`config.mk`:
```
export PLATFORM = ihp-sg13g2
export DESIGN_NAME = fetch_stage
export DESIGN_NICKNAME = d
export VERILOG_FILES = /design/src/rtl/fetch_stage.sv
export SDC_FILE = /design/constraint.sdc
export NUM_CORES = 1
export LEC_CHECK = 0
export ABC_AREA = 1
export BUFFER_PORTS_ARGS = -buffer_cell sg13g2_buf_2
export CAP_MARGIN = 20
export CORE_UTILIZATION = 55
export CTS_BUF_LIST = sg13g2_buf_4 sg13g2_buf_8
export DETAILED_ROUTE_END_ITERATION = 8
export GPL_ROUTABILITY_DRIVEN = 0
export PLACE_DENSITY = 0.87
export SETUP_SLACK_MARGIN = 0.15
export SLEW_MARGIN = 40
export SYNTH_ARGS = -nofsm -noshare
export SYNTH_HDL_FRONTEND = slang
export SYNTH_SLANG_ARGS = --single-unit
```
`constraint.sdc`:
```
create_clock -name CLK -period 4.1 [get_ports CLK]
set_clock_uncertainty 0.05 [all_clocks]
set_input_delay 0.615 -clock CLK [delete_from_list [all_inputs] [get_ports CLK]]
set_output_delay 0.615 -clock CLK [all_outputs]
set_load 0.01 [all_outputs]
```
`src/rtl/fetch_stage.sv`:
```
// Instruction fetch stage: owns the PC, drives icache requests and fills the
// fetch/decode pipeline register, handling redirects, flush, freeze and HALT.
module fetch_stage #(
  parameter logic [31:0] PC_INIT   = 32'h0000_0000,
  parameter logic [31:0] HALT_WORD = 32'hFFFF_FFFF
) (
  input  logic        CLK,
  input  logic        RST,
  input  logic        ihit,
  input  logic        dhit,
  input  logic        freeze,
  input  logic        flush,
  input  logic        redirect_valid,
  input  logic [31:0] redirect_pc,
  input  logic [31:0] imemload,
  output logic        imemREN,
  output logic [31:0] imemaddr,
  output logic        fetch_valid,
  output logic [31:0] fetch_instr,
  output logic [31:0] fetch_pc,
  output logic [31:0] fetch_npc,
  output logic        halted
);

  localparam int unsigned XLEN = 32;
  localparam logic [XLEN-1:0] PC_STEP = XLEN'(4);

  typedef enum logic [1:0] {
    RUN,
    HOLD_REDIR,
    HALTED
  } state_t;

  state_t          state_q, state_d;
  logic [XLEN-1:0] pc_q, pc_d;
  logic [XLEN-1:0] pend_q, pend_d;
  logic [XLEN-1:0] pc_plus4;
  logic            accept;

  logic            fv_d;
  logic [XLEN-1:0] instr_d, fpc_d, fnpc_d;

  // dhit qualifies the pipeline controller only; fetch never looks at it
  logic unused_dhit;
  assign unused_dhit = dhit;

  assign pc_plus4 = pc_q + PC_STEP;
  assign imemaddr = pc_q;

  // An instruction is latched only on a clean hit in RUN with nothing overriding it
  assign accept = (state_q == RUN) && ihit && !freeze && !flush && !redirect_valid;

  // Next-state, PC and fetch/decode register contents
  always_comb begin
    state_d = state_q;
    pc_d    = pc_q;
    pend_d  = pend_q;
    fv_d    = 1'b0;
    instr_d = '0;
    fpc_d   = '0;
    fnpc_d  = '0;

    if (redirect_valid && !freeze) begin
      pc_d    = redirect_pc;
      state_d = RUN;
    end else if (redirect_valid && freeze) begin
      pend_d  = redirect_pc;
      state_d = HOLD_REDIR;
    end else if ((state_q == HOLD_REDIR) && !freeze) begin
      pc_d    = pend_q;
      state_d = RUN;
    end else if ((state_q == RUN) && ihit && !freeze) begin
      pc_d = pc_plus4;
      if (accept && (imemload == HALT_WORD)) begin
        state_d = HALTED;
      end
    end

    if (flush) begin
      fv_d = 1'b0;
    end else if (freeze) begin
      fv_d    = fetch_valid;
      instr_d = fetch_instr;
      fpc_d   = fetch_pc;
      fnpc_d  = fetch_npc;
    end else if (accept) begin
      fv_d    = 1'b1;
      instr_d = imemload;
      fpc_d   = pc_q;
      fnpc_d  = pc_plus4;
    end
  end

  // State register; status outputs are registered from the next state
  always_ff @(posedge CLK) begin
    if (RST) begin
      state_q     <= RUN;
      pc_q        <= PC_INIT;
      pend_q      <= '0;
      fetch_valid <= 1'b0;
      fetch_instr <= '0;
      fetch_pc    <= '0;
      fetch_npc   <= '0;
      imemREN     <= 1'b1;
      halted      <= 1'b0;
    end else begin
      state_q     <= state_d;
      pc_q        <= pc_d;
      pend_q      <= pend_d;
      fetch_valid <= fv_d;
      fetch_instr <= instr_d;
      fetch_pc    <= fpc_d;
      fetch_npc   <= fnpc_d;
      imemREN     <= (state_d != HALTED);
      halted      <= (state_d == HALTED);
    end
  end

endmodule

```
==> metrics.txt, run 1 <==
GR Util Metal2=0.2828; CP Capture Type=flop; DR pass1 iterations=5; vias per inst=5.475; crit path max fanout=7; DRT Wirelength=approximately 32,000 µm; crit path DAT=3.58 ns; root cell of the clock tree=buf_8; Metal3 global-route usage=0.1783; Placed Cells=1,254; GRT Util Overall=0.1130; antenna-violating nets left=0; htree depth=5; Via Count=7,151; total negative slack=0 ns; Worst-Skew Late Latency=0.31 ns; TritonCTS clock tree=built; CTS Buf Count=49; well-tap cell count=0; Reg-to-Reg Start=imemaddr[3]$_SDFFE_PP0P_; 1st-iter DRT viols=463; CP Launch Type=flop; share of layout cells above drive strength 1=0.1991; outcome=finished, violations left; number of global-route vias before repair=7,338; critical path required time=4.23 ns; DR WL/cell=24.75 µm; Synth cell types=31; Clock Path Buffers=3; worst slew pin tran=between 0.4 and 0.5 ns; Yosys reg bits=between 150 and 200; Reg2Reg Setup Slack=0.65 ns; Crit path depth=14; sequential cell area fraction in the yosys report=0.5680; maxcap violations=0; Synth Area per Inst=16.11 µm²; delay-heaviest family, CP=simple AND/OR/NAND/NOR gates; nets=1,376; CP max stage delay=0.32 ns; initial core utilization=0.5693; commonest non-fill, non-tap cell in the layout=nand2_1; final non-filler cell total=1,306; Layout fillers=1,126; worst r2r path cells=14; CP Cell Sequence=nand3_1 -> nor3_2 -> nand4_1 -> nor3_2 -> nand4_1 -> nor3_2 -> nand4_1 -> nor3_2 -> nand4_1 -> nor3_2 -> nand3_1 -> xnor2_1 -> o21ai_1 -> a21oi_1; failing checks=max-fanout violations; Overflow after GRT=0; die span in x=194.9 µm; first-pass GRT wire length=50,420 µm; Slew Viols, Final=0; # IOs=202; largest net degree at the start of global routing=17; max-fanout violation count=1; Syn. warnings=1; Pwr Density=210.7 nW/µm²; Buf+Inv Stages, Crit Path=0; Tcrit/Tclk final=0.8420; Peak Freq=0.2897 GHz; area grow syn2layout=30.08%; post-layout min period=3.452 ns; gr busiest metal=Metal2; detailed placement HPWL=between 20,000 and 30,000 µm; Fin. Hold Viols=0; IO buf count=200; Post-Synthesis Cells=873; Critical-path top delay cell=nor3_2; Core ar.=between 20,000 and 25,000 µm²; cell mode on critical path=nor3_2; Post-CTS Setup Bufs=0; Metal4 global-route usage=0.002665; Slew HR=0.8370; crit path to=imemaddr[31]$_SDFFE_PP0P_; Setup CP Type=flop to flop; Leak=505.7 nW; # setup viols final=0; most frequent cells in the layout=204 x nand2_1, 201 x buf_2, 197 x a21oi_1; Main synth FF type=dfrbpq_1; ant diodes=0; unrepaired setup endpoints after global routing=false; clock sinks=around 160; maximum VDD drop=2741 µV; synthesized area=14,060 µm²; Clock transition at path regs=0.03 ns; Hold WC Path Type=flop to flop; Die Y=194.9 µm; antenna violations before repair=0; post-cts sizing count=0; CP startpoint=imemaddr[3]$_SDFFE_PP0P_; Worst R2R End=imemaddr[31]$_SDFFE_PP0P_; Placement Rows=between 40 and 50; Hold Buf Count CTS=0; DRC=0; Die Area=about 38,000 µm²
-- per-layer routing --
metal,part of all wire,wire (µm),vias up
Metal1,-,-,3777
Metal2,0.53,17000,3212
Metal3,0.45,14510,158
Metal4,0.025,798,4
Metal5,0.00046,15,-
-- power by group --
part / switching (mW) / internal (mW)
registers: 0.0304 / 2.22
logic: 0.166 / 0.0884
clock network: 0.473 / 0.876
-- flip-flops by register name, indices dropped and copies added, names as in the netlist --
| name | count |
|---|---|
| imemREN | 1 |
| halted | 1 |
| fetch_instr | 32 |
| fetch_pc | 32 |
| fetch_npc | 30 |
| state_q | 2 |
| fetch_valid | 1 |
| pend_q | 32 |
| imemaddr | 32 |
-- worst reg2reg max path, stage by stage, from the launching register on --
cell and delay [ns]:
dfrbpq_1 0.24, nand3_1 0.19, nor3_2 0.18, nand4_1 0.29, nor3_2 0.20, nand4_1 0.31, nor3_2 0.20, nand4_1 0.31
nor3_2 0.24, nand4_1 0.30, nor3_2 0.32, nand3_1 0.15, xnor2_1 0.15, o21ai_1 0.11, a21oi_1 0.08
-- worst min-delay path by stage --
| stage | start | end | slack [ns] | depth (start not counted) |
|---|---|---|---|---|
| after CTS | pend_q[0]$_SDFFE_PP0P_ | pend_q[0]$_SDFFE_PP0P_ | 0.24 | 2 |
| after detailed placement | pend_q[0]$_SDFFE_PP0P_ | pend_q[0]$_SDFFE_PP0P_ | 0.23 | 2 |
| after global routing | pend_q[4]$_SDFFE_PP0P_ | pend_q[4]$_SDFFE_PP0P_ | 0.26 | 2 |
| after floorplan | pend_q[0]$_SDFFE_PP0P_ | pend_q[0]$_SDFFE_PP0P_ | 0.22 | 2 |
| after global placement | pend_q[0]$_SDFFE_PP0P_ | pend_q[0]$_SDFFE_PP0P_ | 0.23 | 2 |
| final | pend_q[0]$_SDFFE_PP0P_ | pend_q[0]$_SDFFE_PP0P_ | 0.24 | 2 |
-- synthesized netlist by cell type (2+ instances only) --
| library cell | n | area, µm² |
|---|---|---|
| a21oi_1 | 197 | 1787 |
| nor3_2 | 6 | 97.98 |
| o21ai_1 | 74 | 671.3 |
| inv_1 | 63 | 342.9 |
| a221oi_1 | 20 | 290.3 |
| nor2b_1 | 8 | 72.58 |
| buf_2 | 2 | 18.14 |
| xnor2_1 | 15 | 217.7 |
| buf_1 | 59 | 428.2 |
| nand4_1 | 12 | 130.6 |
| buf_8 | 2 | 47.17 |
| nand2b_1 | 3 | 27.22 |
| dfrbpq_1 | 163 | 7985 |
| and2_1 | 2 | 18.14 |
| nor2_1 | 9 | 65.32 |
| nor4_1 | 2 | 21.77 |
| nand2_1 | 204 | 1481 |
| buf_4 | 4 | 58.06 |
| xor2_1 | 3 | 43.55 |
| nand3_1 | 11 | 99.79 |
| a22oi_1 | 4 | 43.39 |
-- per-stage QoR --
step	hold slack (ns)	utilization	cell area [µm²]	worst slack (ns)	power [mW]
global route	0.2553	0.7405	18290	0.4037	3.970
floorplan	0.2162	-	15240	1.446	2.411
finish	0.2388	0.7405	18290	0.6479	3.854
CTS	0.2371	0.7405	18290	0.6919	3.860
detailed placement	0.2294	0.6931	17120	0.6953	2.514
global placement	0.2279	0.6931	17120	0.9194	2.505
-- layout make-up --
type	count	area [µm²]	share of cell area
multi-input cells	577	5151	0.2816
clock inverters	3	16.33	0.0008929
tie cells	163	1183	0.06468
inverters	64	350.2	0.01915
flip-flops and latches	163	7985	0.4366
repair buffers	287	2448	0.1338
clock buffers	49	1156	0.06319
-- kinds of logic (layout without fill, tap and decap cells) --
family | after synthesis | after routing | synth area share
flops | 163 | 163 | 0.5680
simple gates | 262 | 262 | 0.1472
compound gates | 297 | 297 | 0.2005
other cells | 1 | 163 | 0.0005162
xor+xnor | 18 | 18 | 0.01858
buf+inv | 132 | 403 | 0.06517
Note: power is estimated with default switching activity, not from simulation.
==> run 2, diff against run 1 <==
==> constraint.sdc (replaced) <==
create_clock -name CLK -period 3.3 [get_ports CLK]
set_clock_uncertainty 0.05 [all_clocks]
set_input_delay 0.495 -clock CLK [delete_from_list [all_inputs] [get_ports CLK]]
set_output_delay 0.495 -clock CLK [all_outputs]
set_load 0.01 [all_outputs]
==> metrics.txt, run 2 (synthesis results as in run 1) <==
CP Launch Type=flop (unchanged); vias per inst=5.550 (was 5.475); crit path max fanout=7 (unchanged); well-tap cell count=0 (unchanged); Setup CP Type=flop to flop (unchanged); crit path DAT=3.07 ns (was 3.58 ns); post-layout min period=2.938 ns (was 3.452 ns); largest net degree at the start of global routing=17 (unchanged); antenna-violating nets left=0 (unchanged); DR WL/cell=24.77 µm (was 24.75 µm); Die Y=194.9 µm (unchanged); Worst-Skew Late Latency=0.30 ns (was 0.31 ns); IO buf count=200 (unchanged); DRT Wirelength=32,890 µm (was 32,330 µm); DR pass1 iterations=5 (unchanged); DRC=0 (unchanged); worst slew pin tran=0.2328 ns (was 0.4087 ns); Clock transition at path regs=0.03 ns (about the same); Post-DP Area=17,220 µm² (was 17,120 µm²); max-fanout violation count=1 (unchanged); Core ar.=24,700 µm² (unchanged); Via Count=7,370 (was 7,151); # IOs=202 (unchanged); failing checks=max-fanout violations (unchanged); 1st-iter DRT viols=484 (was 463); nets=1,398 (was 1,376); first-pass GRT wire length=50,960 µm (was 50,420 µm); total internal power=3.959 mW (was 3.184 mW); GR Util Metal2=0.2919 (was 0.2828); critical path required time=3.43 ns (was 4.23 ns); most frequent cells in the layout=205 x buf_2, 204 x nand2_1, 197 x a21oi_1 (was 204 x nand2_1, 201 x buf_2, 197 x a21oi_1); area grow syn2layout=31.44% (was 30.08%); ant diodes=0 (unchanged); TritonCTS clock tree=built (unchanged); Placement Rows=41 (unchanged); unrepaired setup endpoints after global routing=false (unchanged); Slew Viols, Final=0 (unchanged); sw frac=0.1738 (was 0.1737); Pwr Density=259.4 nW/µm² (was 210.7 nW/µm²); post-route cell area=18,480 µm² (was 18,290 µm²); antenna violations before repair=0 (unchanged); maxcap violations=0 (unchanged); commonest non-fill, non-tap cell in the layout=buf_2 (was nand2_1); Logic pwr share=0.067 (was 0.066); outcome=finished, violations left (unchanged); Overflow after GRT=0 (unchanged); root cell of the clock tree=buf_8 (unchanged); total negative slack=0 ns (unchanged); CTS Buf Count=49 (unchanged); GRT Util Overall=0.1142 (was 0.1130); share of layout cells above drive strength 1=0.2003 (was 0.1991); clock share of power=0.349 (was 0.350); CP Capture Type=flop (unchanged); Slew HR=0.9072 (was 0.8370); Fin. Hold Viols=0 (unchanged); Metal4 global-route usage=0.0005793 (was 0.002665); post-cts sizing count=0 (unchanged); die span in x=194.9 µm (unchanged); Hold WC Path Type=flop to flop (unchanged); Leak=505.6 nW (was 505.7 nW); Clock Path Buffers=3 (unchanged); number of global-route vias before repair=7,409 (was 7,338); Tcrit/Tclk final=0.8903 (was 0.8420); maximum VDD drop=6109 µV (was 2741 µV); Peak Freq=0.3404 GHz (was 0.2897 GHz); gr busiest metal=Metal2 (unchanged); detailed placement HPWL=25,910 µm (was 25,680 µm); Psw=833.2 µW (was 669.6 µW); htree depth=5 (unchanged); Flop pwr share=0.584 (about the same); initial core utilization=0.5693 (unchanged); Metal3 global-route usage=0.1770 (was 0.1783); # setup viols final=0 (unchanged); Die Area=37,980 µm² (unchanged); clock sinks=163 (unchanged)
==> run 2: cell count changes in the layout (fill, tap and decap cells not counted), sizes merged <==
cell / change
buf: +22
==> run 2: routing by layer <==
| layer | vias up | share of wire | routed length [µm] |
|---|---|---|---|
| Metal1 | 3820 | - | - |
| Metal3 | 186 | 0.44 | 14530 |
| Metal4 | 2 | 0.028 | 933 |
| Metal5 | - | 0.00049 | 16 |
| Metal2 | 3362 | 0.53 | 17420 |
==> run 2: path summary, 6_finish.rpt <==
path                               end                startpoint  slack, ns  depth (start not counted)
min reg2reg     pend_q[1]$_SDFFE_PP0P_    pend_q[1]$_SDFFE_PP0P_       0.24                          2
max reg2reg  imemaddr[31]$_SDFFE_PP0P_  imemaddr[2]$_SDFFE_PP0P_       0.36                         19
max          imemaddr[31]$_SDFFE_PP0P_  imemaddr[2]$_SDFFE_PP0P_       0.36                         19
min             pend_q[1]$_SDFFE_PP0P_    pend_q[1]$_SDFFE_PP0P_       0.24                          2
==> run 2: what timing repair did <==
item / CTS / global route
endpoints found under the hold margin: 0 / 0
setup buffers: 4 / 5
pin swaps: 3 / 3
setup endpoints to repair: 10 / 13
hold buffers: 0 / 0
==> run 2: power groups by stage <==
stage	Clock, mW	Sequential, mW	Combinational [mW]
global route	1.76	2.80	0.361
global placement	0	2.81	0.303
floorplan	0	2.81	0.181
CTS	1.68	2.80	0.316
detailed placement	0	2.82	0.311
finish	1.67	2.80	0.323
==> run 2: area by class of cell <==
| class | count | area [µm²] |
|---|---|---|
| repair buffers | 309 | 2638 |
| clock inverters | 3 | 16.33 |
| multi-input cells | 577 | 5151 |
| fillers | 1078 | 6218 |
| inverters | 64 | 350.2 |
| flip-flops and latches | 163 | 7985 |
| tie cells | 163 | 1183 |
| clock buffers | 49 | 1156 |
==> run 2: through the flow <==
stage	worst slack (ns)	total power [mW]	hold WS [ns]	std cells	utilization
detailed placement	0.04139	3.128	0.2320	1267	0.6972
CTS	0.1961	4.795	0.2386	1323	0.7465
global route	0.1241	4.927	0.2470	1328	0.7482
finish	0.3620	4.793	0.2395	1328	0.7482
global placement	0.2422	3.117	0.2250	1267	0.6972
floorplan	0.6461	2.995	0.2162	1035	-
==> run 2: worst max-delay path: stages, from the launching register on <==
cell and delay, ns:
dfrbpq_1 0.24, nand3_1 0.21, nor3_2 0.20, nand4_1 0.14, buf_2 0.12, nor3_2 0.13
nand4_1 0.13, buf_2 0.11, nor3_2 0.15, nand4_1 0.15, buf_2 0.13, nor3_2 0.16
nand4_1 0.14, buf_2 0.11, nor3_2 0.11, buf_8 0.11, nand3_1 0.09, xnor2_1 0.15
o21ai_1 0.12, a21oi_1 0.07
==> run 3, diff against run 2 <==
==> constraint.sdc (replaced) <==
create_clock -name CLK -period 3.3 [get_ports CLK]
set_clock_uncertainty 0.05 [all_clocks]
set_input_delay 0.33 -clock CLK [delete_from_list [all_inputs] [get_ports CLK]]
set_output_delay 0.33 -clock CLK [all_outputs]
set_load 0.01 [all_outputs]
==> metrics.txt, run 3 (synthesis results as in run 1) <==
worst r2r path cells=18 (was 19); htree depth=5 (unchanged); crit path to=imemaddr[29]$_SDFFE_PP0P_ (was imemaddr[31]$_SDFFE_PP0P_); final non-filler cell total=1,333 (was 1,328); antenna violations before repair=0 (unchanged); Clock transition at path regs=0.03 ns (about the same); Slew HR=0.8519 (was 0.9072); initial core utilization=0.5693 (unchanged); max-fanout violation count=1 (unchanged); Post-DP Area=17,180 µm² (was 17,220 µm²); maximum VDD drop=4265 µV (was 6109 µV); Placement Rows=41 (unchanged); # setup viols final=0 (unchanged); CP Capture Type=flop (unchanged); TritonCTS clock tree=built (unchanged); Via Count=7,373 (was 7,370); Buf+Inv Stages, Crit Path=2 (was 5); DR WL/cell=24.50 µm (was 24.77 µm); detailed placement HPWL=25,580 µm (was 25,910 µm); Die Area=37,980 µm² (unchanged); Final Util=0.7489 (was 0.7482); PnR worst setup slack=0.3058 ns (was 0.3620 ns); WHS=0.1546 ns (was 0.2395 ns); DRT Wirelength=32,670 µm (was 32,890 µm); GRT Util Overall=0.1127 (was 0.1142); Overall Power=4.800 mW (was 4.793 mW); Clock Path Buffers=3 (unchanged); outcome=finished, violations left (unchanged); number of global-route vias before repair=7,441 (was 7,409); Crit path depth=18 (was 19); maxcap violations=0 (unchanged); share of layout cells above drive strength 1=0.1995 (was 0.2003); IO buf count=200 (unchanged); # IOs=202 (unchanged); Placed Cells=1,262 (was 1,267); Setup CP Type=flop to flop (unchanged); CTS Buf Count=49 (unchanged); CP Cell Sequence=nand3_1 -> nor3_2 -> nand4_1 -> buf_2 -> nor3_2 -> nand4_1 -> nor3_2 -> nand4_1 -> nor3_2 -> nand4_1 -> buf_2 -> nor3_2 -> nand3_1 -> nand2b_2 -> nand3_1 -> nand2_1 -> nand2_2 -> a21oi_2 (was nand3_1 -> nor3_2 -> nand4_1 -> buf_2 -> nor3_2 -> nand4_1 -> buf_2 -> nor3_2 -> nand4_1 -> buf_2 -> nor3_2 -> nand4_1 -> buf_2 -> nor3_2 -> buf_8 -> nand3_1 -> xnor2_1 -> o21ai_1 -> a21oi_1); Core ar.=24,700 µm² (unchanged); unrepaired setup endpoints after global routing=false (unchanged); root cell of the clock tree=buf_8 (unchanged); vias per inst=5.531 (was 5.550); Worst-Skew Late Latency=0.31 ns (was 0.30 ns); crit path DAT=3.12 ns (was 3.07 ns); Hold Buf Count CTS=0 (unchanged); Slew Viols, Final=0 (unchanged); post-layout min period=2.994 ns (was 2.938 ns); Peak Freq=0.3340 GHz (was 0.3404 GHz); critical path required time=3.43 ns (about the same); clock sinks=163 (unchanged); Critical-path top delay cell=nand4_1 (was dfrbpq_1); dpl ws=0.1099 ns (was 0.04139 ns); DR pass1 iterations=4 (was 5); CP max stage delay=0.32 ns (was 0.24 ns); failing checks=max-fanout violations (unchanged); Pwr Density=259.5 nW/µm² (was 259.4 nW/µm²); worst slew pin tran=0.3713 ns (was 0.2328 ns); most frequent cells in the layout=204 x nand2_1, 204 x buf_2, 197 x a21oi_1 (was 205 x buf_2, 204 x nand2_1, 197 x a21oi_1); cell mode on critical path=nor3_2 (unchanged); die span in x=194.9 µm (unchanged); Hold WC Path Type=primary input to flop (was flop to flop); DRC=0 (unchanged); largest net degree at the start of global routing=17 (unchanged); crit path max fanout=7 (unchanged); CP startpoint=imemaddr[3]$_SDFFE_PP0P_ (was imemaddr[2]$_SDFFE_PP0P_); Overflow after GRT=0 (unchanged); nets=1,403 (was 1,398); delay-heaviest family, CP=simple AND/OR/NAND/NOR gates (unchanged); area grow syn2layout=31.55% (was 31.44%); post-route cell area=18,500 µm² (was 18,480 µm²); ant diodes=0 (unchanged); first-pass GRT wire length=50,280 µm (was 50,960 µm); Worst R2R End=imemaddr[29]$_SDFFE_PP0P_ (was imemaddr[31]$_SDFFE_PP0P_); Reg-to-Reg Start=imemaddr[3]$_SDFFE_PP0P_ (was imemaddr[2]$_SDFFE_PP0P_); Tcrit/Tclk final=0.9073 (was 0.8903); total negative slack=0 ns (unchanged); Fin. Hold Viols=0 (unchanged); antenna-violating nets left=0 (unchanged); Leak=503.8 nW (was 505.6 nW); CP Launch Type=flop (unchanged); well-tap cell count=0 (unchanged); Reg2Reg Setup Slack=0.31 ns (was 0.36 ns); 1st-iter DRT viols=559 (was 484); Die Y=194.9 µm (unchanged)
==> run 3: cell types whose count changed in the layout (fill, tap and decap cells not counted), sizes merged <==
| cell | before | now |
|---|---|---|
| buf | 358 | 363 |
==> run 3: layout make-up <==
class,instances,area [µm²]
clock buffers,49,1156
clock inverters,3,16.33
fillers,1071,6202
inverters,64,350.2
multi-input cells,577,5151
flip-flops and latches,163,7991
tie cells,163,1183
repair buffers,314,2649
==> run 3: how the worst min path moves through the flow <==
stage	end	startpoint	depth (start not counted)	slack [ns]
finish	imemaddr[6]$_SDFFE_PP0P_	RST	2	0.15
global route	imemaddr[9]$_SDFFE_PP0P_	RST	2	0.13
CTS	fetch_instr[26]$_SDFFE_PP0N_	imemload[26]	3	0.14
detailed placement	pend_q[1]$_SDFFE_PP0P_	pend_q[1]$_SDFFE_PP0P_	2	0.23
global placement	pend_q[1]$_SDFFE_PP0P_	pend_q[1]$_SDFFE_PP0P_	2	0.23
floorplan	pend_q[0]$_SDFFE_PP0P_	pend_q[0]$_SDFFE_PP0P_	2	0.22
==> run 3: power by group <==
| part | internal (mW) | total [mW] | switching [mW] |
|---|---|---|---|
| registers | 2.76 | 2.80 | 0.0382 |
| logic | 0.112 | 0.319 | 0.207 |
| clock network | 1.09 | 1.68 | 0.596 |
| total | 3.96 | 4.80 | 0.841 |
==> run 3: routing by layer <==
metal   wire, µm  up-vias  part of all wire  track usage
Metal5         0        -                 0            0
Metal4      1211        0             0.037     0.001854
Metal1         -     3827                 -            -
Metal3     14620      213              0.45       0.1758
Metal2     16840     3333              0.52       0.2853
==> run 3: timing repair <==
action	CTS	global route
setup endpoints to repair	6	13
gates cloned	0	0
pin swaps	2	11
setup buffers	2	17
resized for setup	0	3
